### src/rtl/alu_rs.sv
// Reservation station for the integer ALU: holds dispatched micro-ops until
// both operands are valid, snoops the CDB, and issues one ready op per cycle.
module alu_rs #(
  parameter int RS_SIZE = 8,
  parameter int OP_W    = 6,
  parameter int XLEN    = 32,
  parameter int TAG_W   = 4
) (
  input  logic             clk,
  input  logic             rst_n,
  input  logic             flush,
  input  logic             in_ena,
  input  logic [OP_W-1:0]  in_op,
  input  logic [XLEN-1:0]  in_A,
  input  logic [XLEN-1:0]  in_B,
  input  logic             in_A_ready,
  input  logic             in_B_ready,
  input  logic [TAG_W-1:0] in_A_tag,
  input  logic [TAG_W-1:0] in_B_tag,
  input  logic [TAG_W-1:0] in_rob_tag,
  input  logic [XLEN-1:0]  in_pc,
  input  logic [XLEN-1:0]  in_imm,
  input  logic             cdb_valid,
  input  logic [TAG_W-1:0] cdb_tag,
  input  logic [XLEN-1:0]  cdb_data,
  output logic             rs_full,
  output logic             alu_ena,
  output logic [OP_W-1:0]  alu_op,
  output logic [XLEN-1:0]  alu_A,
  output logic [XLEN-1:0]  alu_B,
  output logic [TAG_W-1:0] alu_rob_tag,
  output logic [XLEN-1:0]  alu_pc,
  output logic [XLEN-1:0]  alu_imm
);

  localparam int IDX_W = (RS_SIZE > 1) ? $clog2(RS_SIZE) : 1;

  logic [RS_SIZE-1:0] busy;
  logic [RS_SIZE-1:0] rj;
  logic [RS_SIZE-1:0] rk;
  logic [RS_SIZE-1:0] ready;
  logic [OP_W-1:0]    op_q  [RS_SIZE];
  logic [XLEN-1:0]    vj    [RS_SIZE];
  logic [XLEN-1:0]    vk    [RS_SIZE];
  logic [TAG_W-1:0]   qj    [RS_SIZE];
  logic [TAG_W-1:0]   qk    [RS_SIZE];
  logic [TAG_W-1:0]   rob_q [RS_SIZE];
  logic [XLEN-1:0]    pc_q  [RS_SIZE];
  logic [XLEN-1:0]    imm_q [RS_SIZE];

  logic             sel_vld;
  logic [IDX_W-1:0] sel_idx;
  logic [IDX_W-1:0] free_idx;
  logic             a_byp;
  logic             b_byp;

  assign ready   = busy & rj & rk;
  assign rs_full = &busy;

  // Scanning from the top down leaves the lowest matching index in place.
  always_comb begin
    sel_vld  = |ready;
    sel_idx  = '0;
    free_idx = '0;
    for (int unsigned i = RS_SIZE; i > 0; i--) begin
      if (ready[i-1]) sel_idx = IDX_W'(i - 1);
      if (!busy[i-1]) free_idx = IDX_W'(i - 1);
    end
    a_byp = cdb_valid && !in_A_ready && (cdb_tag == in_A_tag);
    b_byp = cdb_valid && !in_B_ready && (cdb_tag == in_B_tag);
  end

  always_ff @(posedge clk or negedge rst_n) begin
    if (!rst_n) begin
      busy        <= '0;
      rj          <= '0;
      rk          <= '0;
      alu_ena     <= 1'b0;
      alu_op      <= '0;
      alu_A       <= '0;
      alu_B       <= '0;
      alu_rob_tag <= '0;
      alu_pc      <= '0;
      alu_imm     <= '0;
      for (int unsigned i = 0; i < RS_SIZE; i++) begin
        op_q[i]  <= '0;
        vj[i]    <= '0;
        vk[i]    <= '0;
        qj[i]    <= '0;
        qk[i]    <= '0;
        rob_q[i] <= '0;
        pc_q[i]  <= '0;
        imm_q[i] <= '0;
      end
    end else if (flush) begin
      busy    <= '0;
      alu_ena <= 1'b0;
    end else begin
      alu_ena <= sel_vld;
      if (sel_vld) begin
        alu_op        <= op_q[sel_idx];
        alu_A         <= vj[sel_idx];
        alu_B         <= vk[sel_idx];
        alu_rob_tag   <= rob_q[sel_idx];
        alu_pc        <= pc_q[sel_idx];
        alu_imm       <= imm_q[sel_idx];
        busy[sel_idx] <= 1'b0;
      end
      for (int unsigned i = 0; i < RS_SIZE; i++) begin
        if (busy[i] && cdb_valid && !rj[i] && (qj[i] == cdb_tag)) begin
          vj[i] <= cdb_data;
          rj[i] <= 1'b1;
        end
        if (busy[i] && cdb_valid && !rk[i] && (qk[i] == cdb_tag)) begin
          vk[i] <= cdb_data;
          rk[i] <= 1'b1;
        end
      end
      // The free slot is never busy, so it cannot collide with wakeup or issue.
      if (in_ena && !rs_full) begin
        busy[free_idx]  <= 1'b1;
        op_q[free_idx]  <= in_op;
        vj[free_idx]    <= a_byp ? cdb_data : in_A;
        vk[free_idx]    <= b_byp ? cdb_data : in_B;
        rj[free_idx]    <= in_A_ready | a_byp;
        rk[free_idx]    <= in_B_ready | b_byp;
        qj[free_idx]    <= in_A_tag;
        qk[free_idx]    <= in_B_tag;
        rob_q[free_idx] <= in_rob_tag;
        pc_q[free_idx]  <= in_pc;
        imm_q[free_idx] <= in_imm;
      end
    end
  end

endmodule
### config.mk
export PLATFORM = asap7
export DESIGN_NAME = alu_rs
export DESIGN_NICKNAME = d
export VERILOG_FILES = /design/src/rtl/alu_rs.sv
export SDC_FILE = /design/constraint.sdc
export NUM_CORES = 2
export LEC_CHECK = 0
export ABC_CLOCK_PERIOD_IN_PS = 405
export BUFFER_PORTS_ARGS = -buffer_cell BUFx2_ASAP7_75t_R
export CELL_PAD_IN_SITES_DETAIL_PLACEMENT = 0
export CELL_PAD_IN_SITES_GLOBAL_PLACEMENT = 1
export CORE_AREA = 1 1 50.1 69.9
export CORNER = TC
export CTS_BUF_LIST = BUFx16f_ASAP7_75t_R
export DETAILED_ROUTE_END_ITERATION = 12
export DIE_AREA = 0 0 51.1 70.9
export PLACE_DENSITY = 0.53
export SYNTH_ARGS = -nofsm -noshare
export SYNTH_HDL_FRONTEND = slang
export SYNTH_SLANG_ARGS = --single-unit
### constraint.sdc
# times in ps, capacitances in fF
create_clock -name clk -period 405 [get_ports clk]
set_input_delay 20.25 -clock clk [delete_from_list [all_inputs] [get_ports clk]]
set_output_delay 20.25 -clock clk [all_outputs]
set_load 1 [all_outputs]
==> results.md <==
* Number of cells on the worst reg-to-reg path at 12
* Yosys warning total at 1
* Failing checks: negative setup slack
* NumNets Final at 9223
* Share of the synthesized area in the top cell type at 0.4844
* Fill cell count at 16260
* Later-pin clock latency in the skew report at 106 ps
* Bufs on Longest Clock Path at 3
* DR pass1 iterations at 6
* Initial DRC Count at 2342
* Total number of vias at 84060
* Crit start category: flip-flop
* Final worst slack at -5.809 ps
* M3 Use GR at 0.2700
* Total track usage at 0.1249
* Setup crit end kind: flip-flop
* Diode count at 0
* Vias in the first global route at 72180
* Endpoints failing hold at 0
* Synth Cell Area at 0.001042 mm^2
* Final cell count without fillers at 9729
* Worst flop-to-flop path endpoint: alu_B[25]
* Placed cells at 8802
* Routed WL at 39.93 mm
* TritonCTS clock tree: built
* Max_cap viols at 0
* Post-route DRC at 0
* M2 usage at 0.2754
* Clock Tree Root: BUFx16f
* Most frequent cells in the layout: DFFASRHQNx1, TIEHIx1, AO21x1
* DPL Wire Length at 24.40 mm
* Clock Skews at 15.86 ps
* Post-synthesis cell type count at 36
* Area leader, netlist: DFFASRHQNx1
* Leakage at 1.015 uW
* Overflow after GRT at 0
* Clock Sinks at 1331
* FFs w/ async S/R, synth at 1.000
* RSZ-0062 raised after global routing: yes
* Syn avg cell area at 0.1534 um^2
* Worst path cell trace: BUFx3, NOR3x1, AO221x2, BUFx6f, AOI21x1, BUFx3, BUFx12f, BUFx12f, AND2x2, AO21x1, AO221x1, OAI22x1
* Initial core utilization at 0.3098
* Slew HR at 0.2905
* Synthesized netlist cell count at 6791
* Max incr delay on CP at 67 ps
* Core footprint at 0.003363 mm^2
* Placement row count at 254
* Antenna Nets Post-Route at 0
* Die Area at 0.003623 mm^2
* P&R area growth vs syn at 18.87%
* Power, Total at 10130 uW
* M4 Use GR at 0.03320
* Die Ht at 70.90 um
* Busiest grt layer: M2
* CTS Buf Count at 79
* DR vias/cell at 8.640
* Chip Width at 51.10 um
* VDD IR-drop max at 0.006466 V
* Worst EP required at 484 ps
* Routability cong. at 0.5914
* Outcome: finished, violations left
* Setup violators final at 34
* Min cycle time layout at 410.8 ps
* Final cell utilization of the core at 0.3682
* Critical Path AT at 489 ps
* PD cells at 8185 mW/mm^2
* Clock transition at the registers of the reported paths at 20 ps
* Largest net degree at the start of global routing at 89
* Least-Margin Pin Slew at 227.0 ps
* Worst Hold Class: in -> reg
* Worst-path fanout max at 6
* Yosys reg bits at 1331
* I/O pin cnt at 329
* Seq/Total Area, Yosys at 0.4844
* Hold Path End: vk[92]
* Port Buffers at 328
* Share of layout cells above drive strength 1 at 0.2874
* Min-delay src: in_B[28]
* Fmax at 2434 MHz
* Crit. Startpoint: rj[7]
* Pre-CTS WS at 0.1445 ps
* Synth Flop Type: DFFASRHQNx1
* Crit share post-route at 1.014
* Clock H-tree levels at 3
* Reg2reg start: rj[7]
* Crit Path Class: reg -> reg
* Wire per inst at 4.104 um
* Slowest CP cell: DFFASRHQNx1
* Dominant cells by area after synthesis: DFFASRHQNx1, AO21x1, NOR2x1
* First-pass GRT wire length at 53.47 mm
* FF-to-FF setup slack at -6 ps
* Hold depth at 6
* Max Slew Vio Count at 0
flip-flops by register name (all words and copies together), names as in the netlist:
signal       count
rk               8
op_q            48
rob_q           32
alu_rob_tag      4
alu_pc          32
pc_q           256
qk              32
imm_q          256
qj              32
busy             8
vk             256
rj               8
vj             256
alu_op           6
alu_ena          1
alu_A           32
alu_imm         32
alu_B           32
how the worst max path moves through the flow:
stage / slack [ps] / endpoint
after floorplan: 29 / alu_op[3]
after global placement: 2 / alu_A[10]
after detailed placement: 0.1 / alu_A[10]
after CTS: -2 / alu_A[10]
after global routing: -13 / alu_pc[10]
final: -6 / alu_B[25]
per-stage QoR:
step                area [um^2]  hold slack [ps]  TNS [ps]
finish                     1238            22.46    -66.90
global route               1238            15.60    -594.0
CTS                        1227          0.03816    -3.501
detailed placement         1142            24.94         0
global placement           1142            26.10         0
floorplan                  1100          -0.9127         0
cell usage after synthesis (all sizes together), types with 4 or more instances:
master,instances
DFFASRHQN,1331
OA22,103
BUF,750
AND4,30
OA211,142
XOR2,56
OR2,4
OA21,121
AO32,77
AO21,1211
NAND2,69
AOI21,25
AOI22,166
OAI22,379
OAI21,57
AO22,200
NOR3,4
NOR2,716
XNOR2,9
OR3,15
AO221,328
AND3,211
INV,331
AND2,447
per-layer routing:
| metal | wire (um) | up-vias |
|---|---|---|
| M5 | 1375 | 8 |
| M6 | 5 | 4 |
| M4 | 3930 | 603 |
| M3 | 20430 | 6012 |
| M2 | 14180 | 50000 |
| M1 | - | 27430 |
| M7 | 5 | - |
logic make-up after synthesis:
group	share of synthesized area
buffers and inverters	0.06876
xor gates and xnor gates	0.01001
other	0.00004199
and+or+nand+nor	0.1269
DFF	0.4844
AOI/OAI and AO/OA	0.3099
power breakdown:
part           internal [uW]  leakage [uW]  switching [uW]
Combinational           1250         0.717            1270
Sequential              4180         0.252             486
Clock                   1410        0.0454            1530
Total                   6840          1.01            3290
critical path, delay by kind of cell (launching register included):
kind / cells / cell delay, ps
buffers and inverters: 5 / 133
AOI/OAI and AO/OA: 5 / 131
DFF: 1 / 67
and+or+nand+nor: 2 / 36
final cells by class:
type                            instances  area (um^2)  area share
Clock buffer                           80        25.66     0.02073
Clock inverter                         60        4.899    0.003957
Inverter                              331        14.62     0.01181
Multi-Input combinational cell       4378        467.0      0.3772
Sequential cell                      1331        504.6      0.4075
Tap cell                              636        18.55     0.01498
Tie cell                             1331        58.22     0.04702
Timing Repair Buffer                 1582        144.6      0.1168
timing repair:
item / in CTS / in global routing
setup buffers: 3 / 17
endpoints found under the setup margin: 44 / 178
endpoints found under the hold margin: 1573 / 0
hold buffers: 740 / 0
pin swaps: 1 / 14
resized for setup: 6 / 125
cloned: 0 / 26
Power figures use the tool's default switching activity.
